===== src/rtl/bludge_if.sv =====
// Signal bundle between the bludger ball logic, the vertical player controller
// and the bludger-hit detector.
interface bludge_if;
   logic [9:0] ver_pos;
   logic [9:0] bludger_x;
   logic [9:0] bludger_y;
   logic       bludger_active;
   logic       clean_bludge;
   logic       bludged;
   logic       hit_pulse;
   logic       immune;
   logic [3:0] hit_count;

   modport master (
      output ver_pos,
      output bludger_x,
      output bludger_y,
      output bludger_active,
      output clean_bludge,
      input  bludged,
      input  hit_pulse,
      input  immune,
      input  hit_count
   );

   modport slave (
      input  ver_pos,
      input  bludger_x,
      input  bludger_y,
      input  bludger_active,
      input  clean_bludge,
      output bludged,
      output hit_pulse,
      output immune,
      output hit_count
   );
endinterface


===== src/rtl/bludge_manager.sv =====
// Bludger-hit detector for one vertical player: circle-overlap test, hit
// confirmation, stun hand-off to the player controller and post-stun immunity.
module bludge_manager #(
   parameter int PLAYER_RADIUS   = 25,
   parameter int BALL_RADIUS     = 10,
   parameter int HOR_POS         = 100,
   parameter int HIT_CONFIRM     = 2,
   parameter int IMMUNITY_CYCLES = 50000000
) (
   input logic     clk,
   input logic     reset,
   bludge_if.slave bus
);

   // The confirm counter only ever holds 0..HIT_CONFIRM-1; reaching HIT_CONFIRM is the hit itself.
   localparam int CONF_W = (HIT_CONFIRM > 1) ? $clog2(HIT_CONFIRM) : 1;
   localparam int TMR_W  = (IMMUNITY_CYCLES > 1) ? $clog2(IMMUNITY_CYCLES) : 1;

   localparam logic [9:0]        HOR        = 10'(HOR_POS);
   localparam logic [20:0]       HIT_THRESH = 21'((PLAYER_RADIUS + BALL_RADIUS) *
                                                  (PLAYER_RADIUS + BALL_RADIUS));
   localparam logic [CONF_W-1:0] CONF_LAST  = CONF_W'(HIT_CONFIRM - 1);
   localparam logic [CONF_W-1:0] CONF_ONE   = CONF_W'(1);
   localparam logic [TMR_W-1:0]  TMR_LOAD   = TMR_W'(IMMUNITY_CYCLES - 1);
   localparam logic [TMR_W-1:0]  TMR_ONE    = TMR_W'(1);

   typedef enum logic [1:0] {
      ARMED   = 2'd0,
      STUNNED = 2'd1,
      IMMUNE  = 2'd2
   } state_t;

   function automatic logic [9:0] abs_diff(input logic [9:0] a, input logic [9:0] b);
      return (a >= b) ? (a - b) : (b - a);
   endfunction

   function automatic logic [19:0] square10(input logic [9:0] v);
      return {10'd0, v} * {10'd0, v};
   endfunction

   function automatic logic [3:0] sat_inc4(input logic [3:0] v);
      return (v == 4'hF) ? v : (v + 4'd1);
   endfunction

   logic [9:0]  dx;
   logic [9:0]  dy;
   logic [19:0] dx_sq;
   logic [19:0] dy_sq;
   logic [20:0] dist_sq;
   logic        overlap;
   logic        overlap_q;
   logic        hit_sample;

   state_t            state;
   state_t            state_n;
   logic [CONF_W-1:0] confirm_cnt;
   logic [CONF_W-1:0] confirm_n;
   logic [TMR_W-1:0]  timer;
   logic [TMR_W-1:0]  timer_n;
   logic              hit_pulse_r;
   logic              pulse_n;
   logic [3:0]        hit_count_r;
   logic [3:0]        count_n;

   // Unsigned distances; coordinates are taken as plain 10-bit values, no wrap handling.
   always_comb begin
      dx      = abs_diff(HOR, bus.bludger_x);
      dy      = abs_diff(bus.ver_pos, bus.bludger_y);
      dx_sq   = square10(dx);
      dy_sq   = square10(dy);
      dist_sq = {1'b0, dx_sq} + {1'b0, dy_sq};
      overlap = (dist_sq < HIT_THRESH);
   end

   always_ff @(posedge clk or posedge reset) begin
      if (reset) begin
         overlap_q <= 1'b0;
      end else begin
         overlap_q <= overlap;
      end
   end

   assign hit_sample = overlap_q & bus.bludger_active;

   always_ff @(posedge clk or posedge reset) begin
      if (reset) begin
         state       <= ARMED;
         confirm_cnt <= '0;
         timer       <= '0;
         hit_pulse_r <= 1'b0;
         hit_count_r <= 4'd0;
      end else begin
         state       <= state_n;
         confirm_cnt <= confirm_n;
         timer       <= timer_n;
         hit_pulse_r <= pulse_n;
         hit_count_r <= count_n;
      end
   end

   always_comb begin
      state_n   = state;
      confirm_n = confirm_cnt;
      timer_n   = timer;
      pulse_n   = 1'b0;
      count_n   = hit_count_r;
      case (state)
         ARMED: begin
            if (hit_sample) begin
               if (confirm_cnt == CONF_LAST) begin
                  state_n   = STUNNED;
                  confirm_n = '0;
                  pulse_n   = 1'b1;
                  count_n   = sat_inc4(hit_count_r);
               end else begin
                  confirm_n = confirm_cnt + CONF_ONE;
               end
            end else begin
               confirm_n = '0;
            end
         end
         STUNNED: begin
            // Overlap is irrelevant here; only the controller's release matters.
            if (bus.clean_bludge) begin
               state_n = IMMUNE;
               timer_n = TMR_LOAD;
            end
         end
         IMMUNE: begin
            if (timer == '0) begin
               state_n   = ARMED;
               confirm_n = '0;
            end else begin
               timer_n = timer - TMR_ONE;
            end
         end
         default: begin
            state_n   = ARMED;
            confirm_n = '0;
         end
      endcase
   end

   assign bus.bludged   = (state == STUNNED);
   assign bus.immune    = (state == IMMUNE);
   assign bus.hit_pulse = hit_pulse_r;
   assign bus.hit_count = hit_count_r;

endmodule


===== src/flat_wrapper.sv =====
// flat-port wrapper written by rule: the top's interface ports become plain ports
module bludge_manager_flat 
#(
   parameter int PLAYER_RADIUS   = 25,
   parameter int BALL_RADIUS     = 10,
   parameter int HOR_POS         = 100,
   parameter int HIT_CONFIRM     = 2,
   parameter int IMMUNITY_CYCLES = 50000000
)
  (clk, reset, bus_ver_pos, bus_bludger_x, bus_bludger_y, bus_bludger_active, bus_clean_bludge, bus_bludged, bus_hit_pulse, bus_immune, bus_hit_count);
  bludge_if bus_i ();
  input logic clk;
  input logic reset;
  input wire logic [$bits(bus_i.ver_pos)-1:0] bus_ver_pos;
  input wire logic [$bits(bus_i.bludger_x)-1:0] bus_bludger_x;
  input wire logic [$bits(bus_i.bludger_y)-1:0] bus_bludger_y;
  input wire logic [$bits(bus_i.bludger_active)-1:0] bus_bludger_active;
  input wire logic [$bits(bus_i.clean_bludge)-1:0] bus_clean_bludge;
  output wire logic [$bits(bus_i.bludged)-1:0] bus_bludged;
  output wire logic [$bits(bus_i.hit_pulse)-1:0] bus_hit_pulse;
  output wire logic [$bits(bus_i.immune)-1:0] bus_immune;
  output wire logic [$bits(bus_i.hit_count)-1:0] bus_hit_count;
  assign bus_i.ver_pos = bus_ver_pos;
  assign bus_i.bludger_x = bus_bludger_x;
  assign bus_i.bludger_y = bus_bludger_y;
  assign bus_i.bludger_active = bus_bludger_active;
  assign bus_i.clean_bludge = bus_clean_bludge;
  assign bus_bludged = bus_i.bludged;
  assign bus_hit_pulse = bus_i.hit_pulse;
  assign bus_immune = bus_i.immune;
  assign bus_hit_count = bus_i.hit_count;
  bludge_manager #(.PLAYER_RADIUS(PLAYER_RADIUS), .BALL_RADIUS(BALL_RADIUS), .HOR_POS(HOR_POS), .HIT_CONFIRM(HIT_CONFIRM), .IMMUNITY_CYCLES(IMMUNITY_CYCLES)) u_core (.clk(clk), .reset(reset), .bus(bus_i));
endmodule

===== config.mk =====
export PLATFORM = asap7
export DESIGN_NAME = bludge_manager_flat
export DESIGN_NICKNAME = d
export VERILOG_FILES = /design/src/rtl/bludge_if.sv /design/src/rtl/bludge_manager.sv /design/src/flat_wrapper.sv
export SDC_FILE = /design/constraint.sdc
export NUM_CORES = 1
export LEC_CHECK = 0
export BUFFER_PORTS_ARGS = -buffer_cell BUFx2_ASAP7_75t_R
export CORE_ASPECT_RATIO = 0.7
export CORE_MARGIN = 0.5
export CORE_UTILIZATION = 30
export CORNER = TC
export CTS_CLUSTER_DIAMETER = 25
export DETAILED_ROUTE_END_ITERATION = 7
export PLACE_DENSITY = 0.58
export SYNTH_ARGS = -nofsm -noshare
export SYNTH_HDL_FRONTEND = slang
export SYNTH_SLANG_ARGS = --single-unit

===== constraint.sdc =====
# times in ps, capacitances in fF
create_clock -name clk -period 2790 [get_ports clk]
set_input_delay 139.5 -clock clk [delete_from_list [all_inputs] [get_ports clk]]
set_output_delay 139.5 -clock clk [all_outputs]
set_load 2 [all_outputs]

### Word-level counts from Yosys, hierarchy flattened

Index checks and enable logic that the tools add are counted.
Widths: inputs -> output; s select.

* output and inout port bits: 7
* logic and storage cells: 54
* register bits after elaboration: 35
* input bits: 34

* mux-type cells: 17
* add/sub/neg operators: 8
* equal/unequal tests: 8
* reductions and logical operators: 7
* bitwise logic cells: 3
* $mul: 2
* $lt $le $gt $ge: 3

Operators with widths (number)
* $mux 26: 2
* $pmux 26 s2: 1
* $mul 10x10->20: 2
* $logic_not 26->1: 1
* $sub 26x1->26 const B: 1
* $add 20x20->21: 1
* $lt 21x11->1 const B: 1
* $mux 10: 2
* $sub 10x10->10: 2
* $ge 10x10->1: 1
* $ge 7x10->1 const A: 1
* $sub 10x7->10 const B: 1
* $sub 7x10->10 const A: 1
* $mux 2: 4
* $reduce_and 4->1: 2
* $mux 1: 6
* $ne 2x1->1 const B: 3
* $pmux 2 s3: 1
* $add 4x1->4 const B: 1
* $eq 4x4->1 const B: 1
* $ne 2x2->1 const B: 2
* $pmux 1 s3: 1
* $reduce_and 3->1: 1
* $eq 2x1->1 const B: 1
* 7 further kinds: 8

### Longest topological paths before layout

Gate-level depths: netlist (run 1).

* word-level depth: 5
* depth in mapped cells: 37
* mapped depth without buffers: 35

### Least setup slack after synthesis (run 1)

OpenSTA, ideal clock, no wires.

* path kind: input-to-reg
* from: input port bus_bludger_x[3]
* to: register u_core.overlap_q
* arrival: 1261.0 ps
* cell stages on the path: 36
* setup slack: 1509.4 ps
* path buffers: 4
* path through: BUFx2 -> OR2x2 -> OA21x2 -> AOI21x1 -> BUFx2 -> OA21x2 -> AO21x1 -> XNOR2x2 -> BUFx2 -> NAND2x1 -> FAx1 -> XNOR2x2 -> NOR2x1 -> FAx1 -> INVx1 -> FAx1 -> INVx1 -> FAx1 -> INVx1 -> FAx1 -> INVx1 -> FAx1 -> INVx1 -> FAx1 -> INVx1 -> MAJx2 -> AO221x1 -> AO221x1 -> NAND2x1 -> OR3x1 -> OA211x2 -> OA22x2 -> BUFx2 -> XOR2x2 -> AND5x1 -> OA211x2

* word-level cells in the longest chain between the ends: 5

RTL lines
* from (decl): line flat_wrapper.sv:15 `input wire logic [$bits(bus_i.bludger_x)-1:0] bus_bludger_x;`
* $sub 10x7->10 (tied with other cells): line bludge_manager.sv:34 `return (a >= b) ? (a - b) : (b - a);`
* $mux 10 *: line bludge_manager.sv:34
* $mul 10x10->20 *: line bludge_manager.sv:38 `return {10'd0, v} * {10'd0, v};`
* $add 20x20->21 *: line bludge_manager.sv:71 `dist_sq = {1'b0, dx_sq} + {1'b0, dy_sq};`
* $lt 21x11->1 *: line bludge_manager.sv:72 `overlap = (dist_sq < HIT_THRESH);`
* via u_core.overlap: line bludge_manager.sv:50 `logic overlap;`
* to (signal assigned): line bludge_manager.sv:79 `overlap_q <= overlap;`
* to (decl): line bludge_manager.sv:51 `logic overlap_q;`

The timed path passes the listed nets; every way through them passes the cells marked *.
A chain may end at the register's enable or synchronous reset.

### Worst setup path in the final report (run 1)

* from: input port bus_bludger_x[0]
* to: register u_core.overlap_q

Same word-level chain as after synthesis.

==> impl_metrics.py, run 1 <==
metrics = {
    "floorplanning": {
        "die_height_um": 17.8,
        "boundaryPins": 41,
        "dieArea_um2": 446,
        "rows": 62,
        "initial_utilization": 0.302,
        "die_w_um": 25.0,
        "core-area_um2": 401,
    },
    "critical_path": {
        "slowest_delay_ps": 127,
        "cp_max_fo": 21,
        "crit_path_frequent_cell": "FAx1",
        "rr_endpoint": "u_core.timer[11]",
        "end_kind": "flop",
        "critPathTopFamily": "adder cells",
        "rr_worst_depth": 13,
        "cp.buffers_inverters": 7,
        "critPathKind": "in2reg",
        "r2r_slack_ps": 2201,
        "critPathLaunchType": "input pin",
        "required_ps": 2819,
        "slowest_stage": "FAx1",
        "arrival_ps": 1335,
        "timing.rr.start": "u_core.timer[0]",
    },
    "timing": {
        "setup_viol": 0,
        "hold_viol": 0,
        "final.setup_skew_ps": 2.24,
        "maxSlewViolCount": 0,
        "period_share": 0.468,
        "max_freq_mhz": 765,
        "finalCriticalPeriod_ps": 1306,
        "tightest_slew_ps": 177,
        "rsz0062_at_grt": "false",
        "tns_ps": 0,
        "slew_headroom": 0.446,
    },
    "cts": {
        "cts.hold.buffers_added": 0,
        "cts-root-buf": "BUFx8",
        "clk_latency_ps": 47,
        "cts_sinks": 35,
        "cts_setup_buffers": 0,
        "htree_levels": 2,
        "clk_path_buf_depth": 2,
        "clkTransAtPathRegs_ps": 15,
        "numCtsBuffers": 5,
        "cts.repair.resized": 0,
        "cts_tree": "done",
    },
    "run": {
        "cap_violations": 0,
    },
    "routing": {
        "wl_per_cell_um": 1.83,
        "dr.first_iter.drc_count": 165,
        "final_antenna_net_count": 0,
        "via_per_inst": 6.97,
        "vias": 8591,
        "wl_m2_mm": 1.02,
        "dr.pass1.iters": 4,
        "drt-total-wl_mm": 2.26,
        "drc": 0,
        "wl_m3_mm": 1.06,
        "routed-wl-m4_um": 155,
    },
    "global_routing": {
        "overflow": 0,
        "grt_pass1_vias": 7847,
        "grt_max_degree": 36,
        "grt_first_pass_wirelength_mm": 3.78,
        "grt_usage": 0.0624,
    },
    "synth": {
        "ys_seq_area_frac": 0.109,
        "netlist_instances": 1064,
        "ys_ff_latch": 35,
        "synthArstFlopShare": 1.00,
        "yosysUniqueCellTypes": 48,
        "synth-main-ff-cell": "DFFASRHQNx1",
        "syn_avg_cell_area_um2": 0.114,
        "yosysWarningCount": 1,
        "synth_area_um2": 121,
    },
    "placed_design": {
        "io_buffers": 40,
        "gp_congestion": 0.552,
        "hpwl_mm": 1.93,
    },
    "worst_hold_path": {
        "hp-class": "reg2reg",
        "hold-path-endpoint": "u_core.timer[21]",
        "hp-start": "u_core.timer[21]",
        "worstHoldPathCells": 1,
    },
    "final_layout": {
        "final_layout_size_suffix_gt1_frac": 0.341,
        "antenna_cells": 0,
        "multi_input_area_um2": 94.9,
        "area_growth_pct": 5.05,
        "layout.nets": 1237,
        "seqCellArea_um2": 13.3,
        "n_fill_cell": 1865,
    },
    "status": {
        "outcome": "finished, final reports clean",
    },
}
==> sequential cells by signal, indices dropped and copies added, names as in the netlist <==
signal	flops
u_core.timer	26
u_core.bus.hit_count	4
u_core.state	2
u_core.bus.hit_pulse	1
u_core.confirm_cnt	1
u_core.overlap_q	1
==> cells in the mapped netlist (33+ instances only) <==
library cell	n	area [µm²]
INVx1	221	9.67
FAx1	96	19.6
XNOR2x2	83	13.3
AND2x2	76	6.65
NAND2x1	67	5.86
AO21x1	59	5.16
AND3x1	47	4.11
OA21x2	43	4.39
NOR2x1	41	3.59
DFFASRHQNx1	35	13.3
MAJx2	35	4.59
XOR2x2	35	5.61
BUFx2	33	2.41
==> metal layers <==
layer  up-vias  part of all wire  global-route usage
M1        3260                 -                   -
M2        4963              0.45               0.173
M3         346              0.47               0.117
M4          22             0.069             0.00798
M5           0            0.0080             0.00508
M6           0                 0                   0
M7           -                 0                   0
==> cells by family (layout without fill, tap and decap cells) <==
logic type	after synthesis	in the layout	share of synthesized area
simple gates	306	306	0.229
buf+inv	261	271	0.107
compound gates	212	212	0.199
fa+ha+maj	131	131	0.199
xor+xnor	118	118	0.156
flops	35	35	0.109
other cells	1	35	0.000361
==> cell type report <==
class / count / share of cell area
clock buffer: 8 / 0.0102
sequential: 35 / 0.104
tap: 124 / 0.0284
inverter: 222 / 0.0766
timing repair buffer: 41 / 0.0236
tie: 35 / 0.0120
multi-input combinational: 767 / 0.745
==> worst max-delay path by stage <==
| stage | start | endpoint | slack (ps) | depth (start not counted) |
|---|---|---|---|---|
| 6_report | bus_bludger_x[0] | u_core.overlap_q | 1484 | 33 |
| 5_1_grt | bus_bludger_x[0] | u_core.overlap_q | 1414 | 33 |
| 4_1_cts | bus_bludger_x[0] | u_core.overlap_q | 1481 | 33 |
| 3_5_place_dp | bus_bludger_x[0] | u_core.overlap_q | 1432 | 33 |
| 3_3_place_gp | bus_bludger_x[0] | u_core.overlap_q | 1458 | 33 |
| 2_1_floorplan | bus_bludger_x[3] | u_core.overlap_q | 1509 | 36 |
==> through the flow <==
step / instances / util / area [µm²] / setup WS, ps / hold WS (ps)
2_1_floorplan: 1098 / - / 123 / 1509 / 54.4
3_3_place_gp: 1224 / 0.314 / 126 / 1458 / 57.6
3_5_place_dp: 1224 / 0.314 / 126 / 1432 / 56.6
4_1_cts: 1232 / 0.317 / 127 / 1481 / 57.3
5_1_grt: 1232 / 0.317 / 127 / 1414 / 60.5
6_report: 1232 / 0.317 / 127 / 1484 / 57.1
==> cells in the final DEF, fill, tap and decap left out, types with 41 or more instances in the layout <==
cell,n
AND3x1,47
AND2x2,76
AO21x1,59
FAx1,96
OA21x2,43
INVx1,221
NOR2x1,41
BUFx2,41
NAND2x1,67
XNOR2x2,83
Power of run 1 is left out: the tool's default activity adds up to more than one toggle a clock period on the data nets, which glitch-free logic cannot reach.
==> run 2: changes to the inputs <==
--- a/config.mk
+++ b/config.mk
@@ -12,7 +12,7 @@
 export CORNER = TC
 export CTS_CLUSTER_DIAMETER = 25
 export DETAILED_ROUTE_END_ITERATION = 7
-export PLACE_DENSITY = 0.58
+export PLACE_DENSITY = 0.6
 export SYNTH_ARGS = -nofsm -noshare
 export SYNTH_HDL_FRONTEND = slang
 export SYNTH_SLANG_ARGS = --single-unit
==> constraint.sdc (replaced) <==
# times in ps, capacitances in fF
create_clock -name clk -period 1060 [get_ports clk]
set_input_delay 53 -clock clk [delete_from_list [all_inputs] [get_ports clk]]
set_output_delay 53 -clock clk [all_outputs]
set_load 2 [all_outputs]
==> impl_metrics.py, run 2 (synthesized netlist as in run 1, its figures left out) <==
metrics = {
    "status": {
        "outcome": "finished with violations",
        "failed_checks": "setup timing",
    },
    "placed_design": {
        "dp.cells": 1395,
        "hpwl_mm": 2.05,
        "io_buffers": 40,
        "gp_congestion": 0.576,
    },
    "critical_path": {
        "required_ps": 1089,
        "crit_path_frequent_cell": "FAx1",
        "critPathKind": "in2reg",
        "end_kind": "flop",
        "startpoint": "bus_ver_pos[9]",
        "rr_endpoint": "u_core.timer[10]",
        "timing.rr.start": "u_core.timer[1]",
        "critPathLaunchType": "input pin",
        "r2r_slack_ps": 469,
        "cp_max_fo": 5,
        "slowest_delay_ps": 70,
        "rr_worst_depth": 13,
        "slowest_stage": "FAx1",
        "crit_end": "u_core.overlap_q",
        "arrival_ps": 1106,
    },
    "cts": {
        "clk_latency_ps": 47,
        "cts_sinks": 35,
        "cts_tree": "done",
        "cts-root-buf": "BUFx8",
        "numCtsBuffers": 5,
        "clk_path_buf_depth": 2,
        "clkTransAtPathRegs_ps": 15,
        "htree_levels": 2,
    },
    "global_routing": {
        "grt_first_pass_wirelength_mm": 4.02,
        "overflow": 0,
        "busiest_layer": "M2",
        "grt_pass1_vias": 8826,
        "grt_max_degree": 36,
        "grt_use_m3": 0.125,
        "grtUsagem4": 0.00973,
        "use_m2": 0.181,
        "grt_usage": 0.0658,
    },
    "final_layout": {
        "area_growth_pct": 20.1,
        "largest_register_ffs": 26,
        "final_layout_size_suffix_gt1_frac": 0.445,
        "layout_common_cells": "INVx1 (216), BUFx3 (188), FAx1 (96)",
        "layout.nets": 1427,
        "antenna_cells": 0,
        "stdcell_count": 1422,
        "regMostFlops": "u_core.timer",
        "layout_commonest_cell": "INVx1",
    },
    "timing": {
        "rsz0062_at_grt": "true",
        "finalCriticalPeriod_ps": 1077,
        "maxSlewViolCount": 0,
        "period_share": 1.02,
        "slew_headroom": 0.568,
        "tightest_slew_ps": 138,
        "max_freq_mhz": 928,
        "final.setup_skew_ps": 2.65,
        "layout_setup_ws_ps": -17.3,
        "setup_viol": 1,
        "tns_ps": -17.3,
        "hold_viol": 0,
    },
    "routing": {
        "dr.first_iter.drc_count": 198,
        "vias": 9362,
        "dr.pass1.iters": 3,
        "final_antenna_net_count": 0,
        "drc": 0,
        "drt-total-wl_mm": 2.36,
        "wl_per_cell_um": 1.66,
        "via_per_inst": 6.58,
    },
    "floorplanning": {
        "die_height_um": 17.8,
        "initial_utilization": 0.302,
        "core-area_um2": 401,
        "dieArea_um2": 446,
        "rows": 62,
        "boundaryPins": 41,
        "die_w_um": 25.0,
    },
    "worst_hold_path": {
        "hp-class": "in2reg",
        "hp-start": "bus_clean_bludge",
    },
    "run": {
        "cap_violations": 0,
    },
}
==> run 2: final cells by class <==
cell class / instances / area [µm²]
Clock buffer: 8 / 1.30
Timing Repair Buffer: 231 / 20.8
Inverter: 222 / 9.89
Multi-Input combinational cell: 767 / 95.3
Tie cell: 35 / 1.53
Tap cell: 124 / 3.62
Fill cell: 1952 / 256
Sequential cell: 35 / 13.3
==> run 2: metrics by stage <==
step	utilization	worst slack [ps]	cell area [µm²]	hold WS, ps
final	0.363	-17.3	146	37.8
after global routing	0.363	-57.1	146	37.2
after CTS	0.361	-17.4	145	37.4
after detailed placement	0.352	-90.4	141	58.9
after global placement	0.352	-86.1	141	57.5
after floorplan	-	-81.5	124	54.4
==> run 2: repair_timing <==
item / CTS / global route
gates resized for setup: 28 / 7
setup buffers: 15 / 4
pin swaps: 48 / 38
setup endpoints to repair: 1 / 1
gates cloned: 0 / 0
hold buffers: 0 / 0
==> run 2: worst min path at each step <==
stage                  endpoint  cells after the start
5_1_grt         u_core.state[0]                      3
6_report        u_core.state[0]                      3
4_1_cts         u_core.state[0]                      3
2_1_floorplan  u_core.timer[21]                      1
3_5_place_dp   u_core.timer[21]                      1
3_3_place_gp   u_core.timer[21]                      1
==> run 2: routing by layer <==
layer	wire [µm]	up-vias
M1	-	3639
M2	1040	5292
M3	1100	406
M4	195	25
M5	22	0
M6	0	0
M7	0	-
==> run 2: critical path, delay by kind of cell <==
family | cells | cell delay [ps]
adder cells (fa/ha/maj) | 7 | 330
AO/OA/AOI/OAI | 9 | 244
AND/OR/NAND/NOR | 7 | 176
buffers and inverters | 8 | 149
XOR/XNOR | 4 | 147
Power of run 2 is left out for the same reason.
==> run 3: changes to the inputs <==
==> constraint.sdc (replaced) <==
# times in ps, capacitances in fF
create_clock -name clk -period 940 [get_ports clk]
set_input_delay 47 -clock clk [delete_from_list [all_inputs] [get_ports clk]]
set_output_delay 47 -clock clk [all_outputs]
set_load 2 [all_outputs]
==> impl_metrics.py, run 3 (synthesized netlist as in run 1, its figures left out) <==
metrics = {
    "status": {
        "outcome": "finished with violations",
        "failed_checks": "setup timing",
    },
    "floorplanning": {
        "die_height_um": 17.8,
        "rows": 62,
        "die_w_um": 25.0,
        "dieArea_um2": 446,
        "core-area_um2": 401,
        "initial_utilization": 0.302,
        "boundaryPins": 41,
    },
    "routing": {
        "wl_m2_mm": 1.09,
        "wl_per_cell_um": 1.65,
        "dr.first_iter.drc_count": 175,
        "dr.pass1.iters": 4,
        "via_per_inst": 6.48,
        "routed-wl-m4_um": 198,
        "vias": 9549,
        "wl_m3_mm": 1.11,
        "final_antenna_net_count": 0,
        "drc": 0,
        "drt-total-wl_mm": 2.43,
    },
    "timing": {
        "finalCriticalPeriod_ps": 1066,
        "whs_ps": 31.5,
        "slew_headroom": 0.625,
        "max_freq_mhz": 938,
        "tightest_slew_ps": 120,
        "final.setup_skew_ps": 2.86,
        "layout_setup_ws_ps": -126,
        "period_share": 1.13,
        "tns_ps": -126,
        "setup_viol": 1,
        "maxSlewViolCount": 0,
        "rsz0062_at_grt": "true",
        "hold_viol": 0,
    },
    "final_layout": {
        "layout.nets": 1478,
        "final_layout_size_suffix_gt1_frac": 0.468,
        "layout_common_cells": "BUFx3 (234), INVx1 (214), FAx1 (96)",
        "postLayoutCellArea_um2": 151,
        "largest_register_ffs": 26,
        "area_growth_pct": 24.2,
        "antenna_cells": 0,
        "regMostFlops": "u_core.timer",
        "layout_commonest_cell": "BUFx3",
    },
    "cts": {
        "htree_levels": 2,
        "numCtsBuffers": 5,
        "clkTransAtPathRegs_ps": 15,
        "cts-root-buf": "BUFx8",
        "clk_path_buf_depth": 2,
        "cts_sinks": 35,
        "clk_latency_ps": 48,
        "cts_tree": "done",
    },
    "placed_design": {
        "io_buffers": 40,
        "gp_congestion": 0.572,
        "post_dp_cell_area_um2": 146,
        "hpwl_mm": 2.13,
        "pre_cts_ws_ps": -212,
    },
    "global_routing": {
        "grt_pass1_vias": 8883,
        "grt_first_pass_wirelength_mm": 4.09,
        "overflow": 0,
        "grt_max_degree": 36,
        "grt_usage": 0.0673,
    },
    "critical_path": {
        "end_kind": "flop",
        "slowest_stage": "FAx1",
        "critPathKind": "in2reg",
        "cp_max_fo": 6,
        "critPathLaunchType": "input pin",
        "arrival_ps": 1095,
        "slowest_delay_ps": 74,
        "required_ps": 969,
    },
    "worst_hold_path": {
        "hp-class": "in2reg",
    },
    "run": {
        "cap_violations": 0,
    },
}
[run 3: changes by cell type in the layout (fill, tap and decap cells not counted)]
cell / previous run / this run
BUFx10: 0 / 1
NAND2x2: 5 / 6
INVx1: 216 / 214
AND2x2: 75 / 74
BUFx4f: 3 / 2
BUFx6f: 7 / 11
NAND2x1: 64 / 63
BUFx8: 7 / 5
BUFx3: 188 / 234
BUFx12f: 3 / 4
INVx2: 3 / 5
INVx4: 1 / 3
AND2x4: 2 / 3
[run 3: routing by layer]
| metal | vias to the layer above | share of wire | track usage |
|---|---|---|---|
| M1 | 3744 | - | - |
| M2 | 5386 | 0.45 | 0.189 |
| M3 | 397 | 0.46 | 0.125 |
| M4 | 22 | 0.082 | 0.00921 |
| M5 | 0 | 0.0091 | 0.00517 |
| M6 | 0 | 0 | 0 |
| M7 | - | 0 | 0 |
[run 3: per-stage QoR]
stage               cells  utilization
floorplan            1098            -
global placement     1446        0.364
detailed placement   1446        0.364
CTS                  1465        0.371
global route         1473        0.375
finish               1473        0.375
[run 3: critical path: cells and delay by family]
kind	cells	cell delay (ps)
AND/OR/NAND/NOR	6	154
AO/OA/AOI/OAI	8	257
buffers and inverters	10	184
XOR/XNOR	4	146
adder cells (fa/ha/maj)	7	300
[run 3: repair_timing]
item | 4_1_cts | 5_1_grt
pin swaps | 42 | 45
gates resized for setup | 18 | 25
setup buffers | 11 | 8
hold buffers | 0 | 0
setup endpoints to repair | 1 | 1
cloned | 0 | 0
endpoints found under the hold margin | 0 | 0
[run 3: final timing paths]
| check | startpoint | endpoint | slack, ps | cells after the start |
|---|---|---|---|---|
| max | bus_ver_pos[0] | u_core.overlap_q | -126 | 35 |
| min | bus_clean_bludge | u_core.state[0] | 31 | 3 |
| max reg2reg | u_core.timer[0] | u_core.timer[10] | 349 | 13 |
| min reg2reg | u_core.timer[21] | u_core.timer[21] | 58 | 1 |
| max in group asynchronous | reset | u_core.timer[13] | 877 | 3 |
| min in group asynchronous | reset | u_core.timer[23] | 34 | 3 |
[run 3: area by class of cell]
| type | instances | area (µm²) |
|---|---|---|
| fillers | 1978 | 251 |
| multi-input cells | 767 | 95.4 |
| repair buffers | 282 | 25.6 |
| flip-flops and latches | 35 | 13.3 |
| inverters | 222 | 9.91 |
| well taps | 124 | 3.62 |
| tie cells | 35 | 1.53 |
| clock buffers | 6 | 1.08 |
| clock inverters | 2 | 0.175 |
Power of run 3 is left out for the same reason.
